==> src/rtl/pcm_decoder.sv <==
// Frame synchroniser and channel demultiplexer for a serial NRZ-L PCM stream.
// Define PCM_DECODER_ERRCNT_EN to build the saturating sync-miss counter; otherwise Sync_Err_Count is 0.
module pcm_decoder #(
    parameter logic [15:0] SYNC_WORD      = 16'hEB90,
    parameter int          CHANNELS       = 128,
    parameter int          CONFIRM_FRAMES = 2,
    parameter int          MISS_LIMIT     = 3
) (
    input  logic        CLOCK_Bit,
    input  logic        Reset_N,
    input  logic        PCM,
    output logic [7:0]  Data_Word,
    output logic [6:0]  Channel_Index,
    output logic        Word_Valid,
    output logic        Frame_Start,
    output logic        Sync_Lock,
    output logic [15:0] Sync_Err_Count
);

    typedef enum logic [1:0] {
        ST_SEARCH = 2'd0,
        ST_CHECK  = 2'd1,
        ST_LOCK   = 2'd2
    } state_t;

    localparam logic [9:0] LAST_POS   = 10'(CHANNELS * 8 - 1);
    localparam logic [7:0] HIT_TARGET = 8'(CONFIRM_FRAMES + 1);
    localparam logic [7:0] MISS_MAX   = 8'(MISS_LIMIT);

    state_t      state_q, state_d;
    // Only the 15 youngest bits are ever needed; the 16th comes straight from PCM.
    logic [14:0] sh_q;
    logic [9:0]  bit_pos_q, bit_pos_d;
    logic [7:0]  hit_cnt_q, hit_cnt_d;
    logic [7:0]  miss_cnt_q, miss_cnt_d;
    logic [7:0]  data_q, data_d;
    logic [6:0]  chan_q, chan_d;
    logic        word_valid_q, word_valid_d;
    logic        frame_start_q, frame_start_d;
    logic        sync_lock_q, sync_lock_d;

    logic [15:0] cand_s;
    logic        sync_hit_s;
    logic        at_sync_s;
    logic [9:0]  pos_inc_s;
    logic [7:0]  hit_inc_s;
    logic [7:0]  miss_inc_s;

    assign cand_s     = {sh_q, PCM};
    assign sync_hit_s = (cand_s == SYNC_WORD);
    assign at_sync_s  = (bit_pos_q == 10'd15);
    assign pos_inc_s  = (bit_pos_q == LAST_POS) ? 10'd0 : bit_pos_q + 10'd1;
    assign hit_inc_s  = hit_cnt_q + 8'd1;
    assign miss_inc_s = miss_cnt_q + 8'd1;

    // State, shift register, frame position and hit/miss counters.
    always_ff @(posedge CLOCK_Bit) begin
        if (!Reset_N) begin
            state_q    <= ST_SEARCH;
            sh_q       <= 15'd0;
            bit_pos_q  <= 10'd0;
            hit_cnt_q  <= 8'd0;
            miss_cnt_q <= 8'd0;
        end else begin
            state_q    <= state_d;
            sh_q       <= cand_s[14:0];
            bit_pos_q  <= bit_pos_d;
            hit_cnt_q  <= hit_cnt_d;
            miss_cnt_q <= miss_cnt_d;
        end
    end

    // Next-state logic: search, confirm, then flywheel through isolated misses.
    always_comb begin
        state_d    = state_q;
        bit_pos_d  = bit_pos_q;
        hit_cnt_d  = hit_cnt_q;
        miss_cnt_d = miss_cnt_q;
        case (state_q)
            ST_SEARCH: begin
                miss_cnt_d = 8'd0;
                if (sync_hit_s) begin
                    state_d   = ST_CHECK;
                    bit_pos_d = 10'd16;
                    hit_cnt_d = 8'd1;
                end else begin
                    state_d = ST_SEARCH;
                end
            end
            ST_CHECK: begin
                bit_pos_d = pos_inc_s;
                if (at_sync_s && sync_hit_s) begin
                    hit_cnt_d = hit_inc_s;
                    if (hit_inc_s == HIT_TARGET) begin
                        state_d    = ST_LOCK;
                        miss_cnt_d = 8'd0;
                    end else begin
                        state_d = ST_CHECK;
                    end
                end else if (at_sync_s) begin
                    state_d = ST_SEARCH;
                end else begin
                    state_d = ST_CHECK;
                end
            end
            ST_LOCK: begin
                bit_pos_d = pos_inc_s;
                if (at_sync_s && sync_hit_s) begin
                    miss_cnt_d = 8'd0;
                end else if (at_sync_s && (miss_inc_s >= MISS_MAX)) begin
                    state_d    = ST_SEARCH;
                    miss_cnt_d = 8'd0;
                end else if (at_sync_s) begin
                    miss_cnt_d = miss_inc_s;
                end else begin
                    miss_cnt_d = miss_cnt_q;
                end
            end
            default: begin
                state_d = ST_SEARCH;
            end
        endcase
    end

    // Output logic: a channel completes on its last bit, sync channels 0-1 excluded.
    always_comb begin
        data_d        = data_q;
        chan_d        = chan_q;
        word_valid_d  = 1'b0;
        frame_start_d = 1'b0;
        sync_lock_d   = (state_d == ST_LOCK);
        if ((state_q == ST_LOCK) && (bit_pos_q[2:0] == 3'd7) && (bit_pos_q >= 10'd23)) begin
            data_d       = cand_s[7:0];
            chan_d       = bit_pos_q[9:3];
            word_valid_d = 1'b1;
        end else begin
            word_valid_d = 1'b0;
        end
        if (at_sync_s && sync_hit_s &&
            ((state_q == ST_LOCK) || ((state_q == ST_CHECK) && (hit_inc_s == HIT_TARGET)))) begin
            frame_start_d = 1'b1;
        end else begin
            frame_start_d = 1'b0;
        end
    end

    // Registered outputs.
    always_ff @(posedge CLOCK_Bit) begin
        if (!Reset_N) begin
            data_q        <= 8'd0;
            chan_q        <= 7'd0;
            word_valid_q  <= 1'b0;
            frame_start_q <= 1'b0;
            sync_lock_q   <= 1'b0;
        end else begin
            data_q        <= data_d;
            chan_q        <= chan_d;
            word_valid_q  <= word_valid_d;
            frame_start_q <= frame_start_d;
            sync_lock_q   <= sync_lock_d;
        end
    end

    assign Data_Word     = data_q;
    assign Channel_Index = chan_q;
    assign Word_Valid    = word_valid_q;
    assign Frame_Start   = frame_start_q;
    assign Sync_Lock     = sync_lock_q;

`ifdef PCM_DECODER_ERRCNT_EN
    logic [15:0] err_cnt_q, err_cnt_d;
    logic        lock_miss_s;

    assign lock_miss_s = (state_q == ST_LOCK) && at_sync_s && !sync_hit_s;

    // Saturating count of sync misses seen while locked.
    always_comb begin
        err_cnt_d = err_cnt_q;
        if (lock_miss_s && (err_cnt_q != 16'hFFFF)) begin
            err_cnt_d = err_cnt_q + 16'd1;
        end else begin
            err_cnt_d = err_cnt_q;
        end
    end

    // Miss counter register, cleared only by reset.
    always_ff @(posedge CLOCK_Bit) begin
        if (!Reset_N) begin
            err_cnt_q <= 16'd0;
        end else begin
            err_cnt_q <= err_cnt_d;
        end
    end

    assign Sync_Err_Count = err_cnt_q;
`else
    assign Sync_Err_Count = 16'h0000;
`endif

endmodule

==> config.mk <==
export PLATFORM = ihp-sg13g2
export DESIGN_NAME = pcm_decoder
export DESIGN_NICKNAME = d
export VERILOG_FILES = /design/src/rtl/pcm_decoder.sv
export SDC_FILE = /design/constraint.sdc
export NUM_CORES = 1
export LEC_CHECK = 0
export BUFFER_PORTS_ARGS = -buffer_cell sg13g2_buf_4
export CAP_MARGIN = 10
export CORE_MARGIN = 20
export CORE_UTILIZATION = 61
export DETAILED_ROUTE_END_ITERATION = 10
export PLACE_DENSITY = 0.91
export SLEW_MARGIN = 30
export SYNTH_ARGS = -nofsm -noshare
export SYNTH_HDL_FRONTEND = slang
export SYNTH_SLANG_ARGS = --single-unit
==> constraint.sdc <==
create_clock -name CLOCK_Bit -period 2.83 [get_ports CLOCK_Bit]
set_clock_uncertainty 0.1 [all_clocks]
set_input_delay 0.849 -clock CLOCK_Bit [delete_from_list [all_inputs] [get_ports CLOCK_Bit]]
set_output_delay 0.849 -clock CLOCK_Bit [all_outputs]
set_load 0.05 [all_outputs]
* After elaboration in Yosys (flattened, before gate mapping) *
Index checks and enable logic that the tools add are counted.

storage, ports and cells
  flip-flop bits (word level) = 61
  memories kept = 0
  input bits = 3
  memory bits (writable) = 0
  bits in read-only memories = 0
  latch bits = 0

cells by class
  reduce and logical (&&, ||, !) cells = 15
  order comparisons = 2
  add/subtract/negate cells = 3
  divide/modulo/power cells = 0
  multiply operators = 0
  equality and inequality tests = 12
  multiplexer cells = 21
  shifts and indexed selects = 0
  bitwise gates (word level) = 0

operators by type and width
  cell                                                                     number
  8-bit two-way mux                                                        7
  8-bit case mux with 3 select lines                                       1
  10-bit two-way mux                                                       2
  10-bit case mux with 2 select lines                                      1
  8-bit by 1-bit adder with 8-bit output (second input constant)           2
  16-bit equality test (second input constant)                             1
  8-bit case mux with 2 select lines                                       1
  10-bit by 1-bit adder with 10-bit output (second input constant)         1
  10-bit equality test (second input constant)                             1
  10-bit by 4-bit equality test with 1-bit output (second input constant)  1
  10-bit by 5-bit >= comparator with 1-bit output (second input constant)  1
  8-bit by 2-bit equality test with 1-bit output (second input constant)   1
  8-bit by 2-bit >= comparator with 1-bit output (second input constant)   1
  2-bit two-way mux                                                        4
  1-bit logical AND                                                        6
  2-bit inequality test (second input constant)                            3
  2-bit case mux with 3 select lines                                       1
  2-bit equality test (second input constant)                              2
  1-bit two-way mux                                                        4
  4-bit inequality test (second input constant)                            1
  4-bit AND reduction                                                      1
  2-bit nonzero test                                                       2
  3-bit equality test (second input constant)                              1
  3-bit AND reduction                                                      1
  other kinds (6)                                                          6

* Longest topological paths before layout *
Gate-level depths: netlist (run 1).

  word-level depth = 7
  depth in mapped cells = 8
  mapped depth without buffers = 6

* Least setup slack after synthesis (run 1) *
OpenSTA, ideal clock, no wires.

  kind = input port to flip-flop
  start point = in PCM
  end point = reg hit_cnt_q[7]
  arrival time = 1720 ps
  library setup time = 126 ps
  cell stages on the path = 7
  data required time = 2604 ps
  path slack = 884 ps
  path through = nor2b_1 > nand4_1 > or2_1 > buf_4 > nor4_2 > nand4_1 > a21oi_1

between the ends
  cells in the longest elaborated chain, start to end = 4

ends and longest elaborated chain
  element                                 RTL line  RTL
  start: declaration                      11        input logic PCM,
  16-bit equality test *                  50        assign sync_hit_s = (cand_s == SYNC_WORD);
  1-bit logical AND                       92        if (at_sync_s && sync_hit_s) begin
  2-bit inequality test (no source line)  -
  3-bit AND reduction (no source line) *  -
  end signal: assignment                  68        hit_cnt_q <= hit_cnt_d;
  end: declaration                        34        logic [7:0] hit_cnt_q, hit_cnt_d;

Every way passes the cells marked *; elsewhere a longest branch is shown, timed or not.
A chain may end at the register's enable or synchronous reset.

* Final worst setup path (run 1) *
  start point = in PCM
  end point = reg hit_cnt_q[2]

The elaborated chain is that of the path after synthesis.

==> metrics.txt, run 1 <==
status finished, violations left; failing checks fanout limit; I/O Buffers 20; DR vias/cell 5.43; Final Hold Fails 0; Routed Antenna Nets 0; cell internal pwr 1.60 mW; number of global-route vias before repair 2200; Cell Pwr Density 304 nW/um2; critical path buffer and inverter count 2; drt wl/cell 20.9 um; Total GRT Usage 7.09%; Setup CP Type in -> reg; first-pass GRT wire length 13500 um; r2r endpoint Data_Word[6]; clock power share 34.9%; Finished Layout Cells 389; Hold Path Class reg -> reg; clk sinks 60; Hold Slack 0.182 ns; Net count, final 390; Ports 37; Detail Placement HPWL 6080 um; hold_buf cts 0; count of pins over their slew limit 0; Tap Cells 0; fin crit share 67.1%; CTS tree done; Clock Pin Slew Worst Setup and Hold Paths 0.03 ns; post-CTS sizing 0; row cnt 23; pins over their fanout limit 1; DRC 0; FF+latch area 2940 um2; R2R Path Start state_q[1]; unrepaired setup endpoints after global routing no; Die W 132 um; Final setup viols 0; clock latency on the worst-skew pair 0.33 ns; Critical Path Start Type input port; Die Area 17300 um2; routed wire length 8150 um; CP peak stage delay 0.27 ns; P&R area growth vs syn 21.9%; crit path capture type flop; mean post-synth cell area 17.8 um2; DRT iter0 DRCs 67; Setup TNS Final 0 ns; Reg2Reg Depth 5; setup repair bufs after CTS 0; data required time of the critical path 2.95 ns; vias 2112; logic gate share of total power 3.8%; cts bufs inserted 17; post-synthesis sequential area ratio 57.3%; DRT Pass-1 Iters 4; CTS Root Cell buf_4; diode count 0; Remaining Overflow, GRT 0; ratio of cells with drive above 1 in the final layout 10.0%; total core area 7930 um2; placed insts 368; WP data arrival 2.02 ns; Die Height 132 um; Reg power frac 61.3%; Mapped Cells 289; hold wc startpoint sh_q[8]; WHS Path Cells 1; antenna violations before repair 0; Seq cells post-synth 60; Slew headroom 74.2%; fillcell total 306; crit-path max FO 8; Yosys Warn Count 1; max frequency 527 MHz; Initial Util 64.7%; Max-cap violations 0; Crit-path slowest cell nor2_1; Leak 146 nW; Worst-Margin Slew 0.647 ns; FF-to-FF setup slack 1.07 ns; maximum vdd drop 2.32 mV; Routability Congestion 0.489; Multi-input gate area 1930 um2; CP top delay family simple AND/OR/NAND/NOR gates; mapped cell area 5130 um2; CTS max path bufs 2; # H-tree levels 4; Cell variety after synth 30; Switch Pwr 295 uW; hold endpoint sh_q[9]; pin count of the biggest net entering global routing 17; critical-path cell list buf_4 > nor2b_1 > nand4_1 > nor2_1 > nand3b_1 > buf_1 > o21ai_1 > a21o_1; min cycle time layout 1.90 ns; sw frac 15.5%
[through the flow]
stage               setup WS [ns]  utilization [%]  total power, mW  area [um2]
floorplan                   0.884                -             1.23        5670
global placement            0.684             73.6             1.24        5840
detailed placement          0.614             73.6             1.24        5840
CTS                         0.944             78.9             1.91        6250
global route                0.820             78.9             1.95        6250
finish                      0.931             78.9             1.90        6250
[worst register-to-register path: stages (launching register included)]
cell and delay [ns]:
dfrbpq_1 0.24, nor2b_1 0.19, nand4_1 0.58, buf_1 0.27, mux2_1 0.17, and2_1 0.09
[layout make-up]
cell class	instances	share of cell area, %
Clock buffer	17	6.27
Clock inverter	4	0.348
Inverter	7	0.609
Multi-Input combinational cell	192	30.8
Sequential cell	60	47.0
Timing Repair Buffer	33	6.15
Tie cell	76	8.82
[sequential cells by signal, summed over array words and instances, names as in the netlist]
signal	count
sh_q	15
bit_pos_q	10
Data_Word	8
hit_cnt_q	8
miss_cnt_q	8
Channel_Index	7
state_q	2
Frame_Start	1
Word_Valid	1
[per-layer routing]
metal	global-route usage, %	routed length, um	vias up
Metal1	-	-	1136
Metal2	17.9	4350	927
Metal3	11.1	3580	49
Metal4	0.297	221	0
Metal5	0	0	-
[cells by family (layout without fill, tap and decap cells)]
family          count (synthesis)  after routing  share of synthesized area (%)
compound gates                 39             39                           7.11
other cells                     2             76                          0.283
simple gates                  134            134                           24.0
mux                            14             14                           4.99
xor+xnor                        5              5                           1.41
flops                          60             60                           57.3
buf+inv                        35             61                           4.92
[synth_stat cells (all sizes together)]
cell type  instances  area (um2)
nand4              8        87.1
tiehi              1        7.26
mux2              14         256
nor2b              5        45.4
buf               28         214
or4                1        14.5
nor3               4        36.3
or2                4        36.3
nand2b             6        54.4
dfrbpq            60        2940
a221oi             1        14.5
and4               3        43.5
nand2             15         109
o21ai             18         163
and3               4        50.8
inv                7        38.1
and2              39         354
nand3              9        81.6
a21o               1        12.7
a21oi             18         163
tielo              1        7.26
nor2              25         181
xor2               5        72.6
a22oi              1        10.8
nand3b             4        50.8
nor4               7        87.1
[power by group through the flow]
stage	clock network (mW)	logic, mW	registers, mW
floorplan	0	0.0607	1.17
global placement	0	0.0684	1.17
detailed placement	0	0.0694	1.17
CTS	0.673	0.0696	1.16
global route	0.705	0.0809	1.16
finish	0.662	0.0729	1.16
[layout by cell type (no fill, tap or decap), drive strengths merged, types with 5 or more instances in the layout]
cell    instances
a21oi          18
and2           39
buf            50
dfrbpq         60
inv            11
mux2           14
nand2          15
nand2b          6
nand3           9
nand4           8
nor2           25
nor2b           5
nor4            7
o21ai          18
tiehi          60
tielo          16
xor2            5
[worst max-delay path by stage]
stage               startpoint            to  slack (ns)  depth (start not counted)
global placement           PCM  hit_cnt_q[2]        0.68                          8
finish                     PCM  hit_cnt_q[2]        0.93                          8
detailed placement         PCM  hit_cnt_q[2]        0.61                          8
floorplan                  PCM  hit_cnt_q[7]        0.88                          7
global route               PCM  hit_cnt_q[2]        0.82                          8
CTS                        PCM  hit_cnt_q[2]        0.94                          8
No activity file was read; power rests on OpenSTA's default activity.
==> run 2, diff against run 1 <==
Settings changed: CORE_UTILIZATION 61 to 57, PLACE_DENSITY 0.91 to 0.86.
Clock period 2.83 ns to 1.8 ns, I/O delays scaled along.
==> metrics.txt, run 2 (synthesis gave the netlist of run 1 again) <==
pins over their fanout limit 1 (unchanged); Hold Path Class reg -> reg (unchanged); Hold Slack 0.170 ns (was 0.182 ns); number of global-route vias before repair 2190 (was 2200); max reg flops 15 (unchanged); Critical Path Start Type flop (was input port); Leak 175 nW (was 146 nW); Final setup viols 0 (unchanged); WP data arrival 1.66 ns (was 2.02 ns); count of pins over their slew limit 0 (unchanged); Initial Util 59.8% (was 64.7%); max frequency 646 MHz; Biggest register sh_q (unchanged); antenna violations before repair 0 (unchanged); P&R area growth vs syn 23.1% (was 21.9%); CTS max path bufs 2 (unchanged); Finished Layout Cells 397 (was 389); row cnt 24 (was 23); failing checks fanout limit (unchanged); routed wire length 7830 um (was 8150 um); DRC 0 (unchanged); ratio of cells with drive above 1 in the final layout 10.3% (was 10.0%); Setup TNS Final 0 ns (unchanged); post-CTS sizing 0 (unchanged); Clock Pin Slew Worst Setup and Hold Paths 0.03 ns (about the same); clk sinks 60 (unchanged); setup repair bufs after CTS 0 (unchanged); data required time of the critical path 1.91 ns (was 2.95 ns); Cell Pwr Density 472 nW/um2 (was 304 nW/um2); total core area 8580 um2 (was 7930 um2); Worst-Margin Slew 0.405 ns (was 0.647 ns); unrepaired setup endpoints after global routing no (unchanged); placed insts 376 (was 368); Tap Cells 0 (unchanged); DRT Pass-1 Iters 4 (unchanged); Net count, final 398 (was 390); Die Area 18200 um2 (was 17300 um2); Metal2 Usage GRT 16.5% (was 17.9%); drt wl/cell 19.7 um (was 20.9 um); Die W 135 um (was 132 um); I/O Buffers 20 (unchanged); CTS Root Cell buf_4 (unchanged); Setup CP Type reg -> reg (was in -> reg); hold_buf cts 0 (unchanged); CTS tree done (unchanged); cts bufs inserted 17 (unchanged); pin count of the biggest net entering global routing 17 (unchanged); Largest regs sh_q x15, bit_pos_q x10 (unchanged); Post-DP Area 5900 um2 (was 5840 um2); busiest grt layer Metal2 (unchanged); Metal3 Use GR 10.5% (was 11.1%); min cycle time layout 1.55 ns; Final Hold Fails 0 (unchanged); DRT iter0 DRCs 61 (was 67); first-pass GRT wire length 12900 um (was 13500 um); crit path capture type flop (unchanged); Routed Antenna Nets 0 (unchanged); crit-path max FO 8 (unchanged); status finished, violations left (unchanged); vias 2089 (was 2112); Detail Placement HPWL 5950 um (was 6080 um); diode count 0 (unchanged); # H-tree levels 4 (unchanged); design area 6310 um2 (was 6250 um2); Max-cap violations 0 (unchanged); Metal4 Use GR 0.0527% (was 0.297%); clock latency on the worst-skew pair 0.33 ns (about the same); fin crit share 86.0%; Remaining Overflow, GRT 0 (unchanged); Ports 37 (unchanged); most frequent cells in the layout dfrbpq_1 (60), tiehi (60), and2_1 (39) (unchanged); maximum vdd drop 14.2 mV (was 2.32 mV); Routability Congestion 0.495 (was 0.489); Die Height 135 um (was 132 um); Total GRT Usage 6.58% (was 7.09%); DR vias/cell 5.26 (was 5.43); Slew headroom 83.8% (was 74.2%)
run 2: cell count changes in the layout (fill, tap and decap cells not counted):
| cell | change |
|---|---|
| buf_2 | +2 |
| buf_1 | +6 |
run 2: path summary, 6_finish.rpt:
check | depth (start not counted) | slack (ns) | endpoint | startpoint
setup reg to reg | 5 | 0.25 | Data_Word[7] | state_q[1]
hold / removal | 1 | 0.17 | sh_q[12] | sh_q[11]
setup / recovery | 5 | 0.25 | Data_Word[7] | state_q[1]
hold reg to reg | 1 | 0.17 | sh_q[12] | sh_q[11]
run 2: power by group:
| group | switching, mW | total, mW | internal (mW) |
|---|---|---|---|
| combinational | 0.0885 | 0.115 | 0.0264 |
| sequential | 0.00883 | 1.83 | 1.82 |
| clock | 0.365 | 1.04 | 0.674 |
run 2: critical path, cell delays in order (launching register included):
cell and delay, ns:
dfrbpq_1 0.24, nor2b_1 0.20, nand4_1 0.40, buf_2 0.24
mux2_1 0.16, and2_1 0.09
run 2: final cells by class:
cell class / count / area, um2
fillers: 387 / 2260
flip-flops and latches: 60 / 2940
clock inverters: 4 / 21.8
repair buffers: 41 / 446
inverters: 7 / 38.1
tie cells: 76 / 552
clock buffers: 17 / 392
multi-input cells: 192 / 1930
run 2: routing by layer:
layer   part of all wire [%]  wire length, um  up-vias
Metal5                     0                0        -
Metal4                   1.8              141        0
Metal3                    44             3410       34
Metal2                    55             4280      907
Metal1                     -                -     1148
run 2: stage by stage:
step	setup slack, ns	total power [mW]	util [%]
finish	0.252	2.98	73.6
CTS	0.243	3.00	73.6
floorplan	0.163	1.94	-
global route	0.110	3.08	73.6
global placement	0.0964	1.96	68.8
detailed placement	0.0762	1.96	68.8
==> run 3, diff against run 2 <==
Settings changed: BUFFER_PORTS_ARGS -buffer_cell sg13g2_buf_4 to -buffer_cell sg13g2_buf_2.
==> metrics.txt, run 3 (synthesis gave the netlist of run 1 again) <==
r2r endpoint hit_cnt_q[2] (was Data_Word[7]); clock latency on the worst-skew pair 0.33 ns (about the same); CTS max path bufs 2 (unchanged); Routed Antenna Nets 0 (unchanged); Leak 178 nW (was 175 nW); P&R area growth vs syn 20.9% (was 23.1%); fillcell total 403 (was 387); DR vias/cell 5.30 (was 5.26); Clock Pin Slew Worst Setup and Hold Paths 0.03 ns (about the same); FF-to-FF setup slack 0.21 ns (was 0.25 ns); Total GRT Usage 6.72% (was 6.58%); WHS Path Cells 1 (unchanged); ratio of cells with drive above 1 in the final layout 10.3% (unchanged); post-CTS sizing 0 (unchanged); DR WL Metal4 207 um (was 141 um); CP top delay family simple AND/OR/NAND/NOR gates (unchanged); FF+latch area 2940 um2 (unchanged); CP peak stage delay 0.26 ns (was 0.40 ns); count of pins over their slew limit 0 (unchanged); vias 2103 (was 2089); Reg2Reg Depth 7 (was 5); hold endpoint sh_q[9] (was sh_q[12]); Metal3 WL 3440 um (was 3410 um); Initial Util 59.8% (unchanged); Setup TNS Final 0 ns (unchanged); Max-cap violations 0 (unchanged); Crit-path slowest cell and4_1 (was nand4_1); Remaining Overflow, GRT 0 (unchanged); Routability Congestion 0.495 (about the same); Reg power frac 61.3% (about the same); critical path buffer and inverter count 1 (unchanged); hold_buf cts 0 (unchanged); logic gate share of total power 3.8% (was 3.9%); clk sinks 60 (unchanged); first-pass GRT wire length 13300 um (was 12900 um); setup repair bufs after CTS 0 (unchanged); Setup CP Type reg -> reg (unchanged); Die W 135 um (unchanged); Tap Cells 0 (unchanged); Biggest register sh_q (unchanged); crit-path max FO 7 (was 8); drt wl/cell 20.6 um (was 19.7 um); Switch Pwr 465 uW (was 462 uW); R2R Path Start bit_pos_q[2] (was state_q[1]); Ports 37 (unchanged); Final setup viols 0 (unchanged); total core area 8580 um2 (unchanged); Cell Pwr Density 481 nW/um2 (was 472 nW/um2); Die Area 18200 um2 (unchanged); Detail Placement HPWL 6260 um (was 5950 um); unrepaired setup endpoints after global routing no (unchanged); max frequency 629 MHz (was 646 MHz); data required time of the critical path 1.91 ns (about the same); Largest regs sh_q x15, bit_pos_q x10 (unchanged); hold wc startpoint sh_q[8] (was sh_q[11]); min cycle time layout 1.59 ns (was 1.55 ns); Worst-Margin Slew 0.248 ns (was 0.405 ns); Die Height 135 um (unchanged); Critical Path Start Type flop (unchanged); clock power share 34.9% (was 34.8%); crit path from bit_pos_q[2] (was state_q[1]); DRT Pass-1 Iters 4 (unchanged); CTS Root Cell buf_4 (unchanged); Final Hold Fails 0 (unchanged); status finished, violations left (unchanged); diode count 0 (unchanged); I/O Buffers 20 (unchanged); DRC 0 (unchanged); routed wire length 8190 um (was 7830 um); maximum vdd drop 4.27 mV (was 14.2 mV); Net count, final 398 (unchanged); antenna violations before repair 0 (unchanged); fin crit share 88.4% (was 86.0%); row cnt 24 (unchanged); DR top layer Metal4 (unchanged); Slew headroom 90.1% (was 83.8%); crit path capture type flop (unchanged); Hold Path Class reg -> reg (unchanged); failing checks fanout limit (unchanged); WP data arrival 1.70 ns (was 1.66 ns); cell internal pwr 2.52 mW (about the same); pins over their fanout limit 1 (unchanged); sw frac 15.6% (was 15.5%); max reg flops 15 (unchanged); Multi-input gate area 1930 um2 (unchanged); DRT iter0 DRCs 74 (was 61); DRT Metal2 WL 4550 um (was 4280 um); # H-tree levels 4 (unchanged); CTS tree done (unchanged); most frequent cells in the layout dfrbpq_1 (60), tiehi (60), and2_1 (39) (unchanged); number of global-route vias before repair 2190 (unchanged); critical-path cell list and4_1 > nand3_1 > nand2_1 > nand3b_1 > buf_1 > o21ai_1 > a21o_1 (was nor2b_1 > nand4_1 > buf_2 > mux2_1 > and2_1); Crit path depth 7 (was 5); cts bufs inserted 17 (unchanged); Hold Slack 0.172 ns (was 0.170 ns); pin count of the biggest net entering global routing 17 (unchanged)
[run 3: cell type report]
class / count / share of cell area [%]
multi-input combinational: 192 / 31.0
clock inverter: 4 / 0.351
tie: 76 / 8.89
timing repair buffer: 41 / 5.44
sequential: 60 / 47.4
inverter: 7 / 0.614
clock buffer: 17 / 6.32
[run 3: power by group through the flow]
stage	clock (mW)	combinational [mW]	sequential [mW]
2_1_floorplan	0	0.0955	1.85
3_3_place_gp	0	0.107	1.85
3_5_place_dp	0	0.108	1.85
4_1_cts	1.06	0.109	1.83
5_1_grt	1.11	0.126	1.83
6_report	1.04	0.114	1.83
[run 3: metrics by stage]
stage | total power, mW | cell area (um2) | util (%) | std cells | setup WS, ns
after floorplan | 1.94 | 5670 | - | 363 | 0.163
after global placement | 1.95 | 5790 | 67.5 | 376 | 0.106
after detailed placement | 1.95 | 5790 | 67.5 | 376 | 0.0777
after CTS | 3.00 | 6210 | 72.3 | 397 | 0.245
after global routing | 3.07 | 6210 | 72.3 | 397 | 0.156
final | 2.98 | 6210 | 72.3 | 397 | 0.209
[run 3: how the worst max path moves through the flow]
stage / endpoint / slack [ns]
2_1_floorplan: hit_cnt_q[7] / 0.16
3_3_place_gp: hit_cnt_q[7] / 0.11
3_5_place_dp: hit_cnt_q[5] / 0.08
4_1_cts: hit_cnt_q[2] / 0.25
5_1_grt: hit_cnt_q[5] / 0.16
6_report: hit_cnt_q[2] / 0.21
[run 3: per-layer routing]
layer | vias to the layer above | global-route usage (%)
Metal1 | 1147 | -
Metal2 | 910 | 17.5
Metal3 | 46 | 10.3
Metal4 | 0 | 0
Metal5 | - | 0
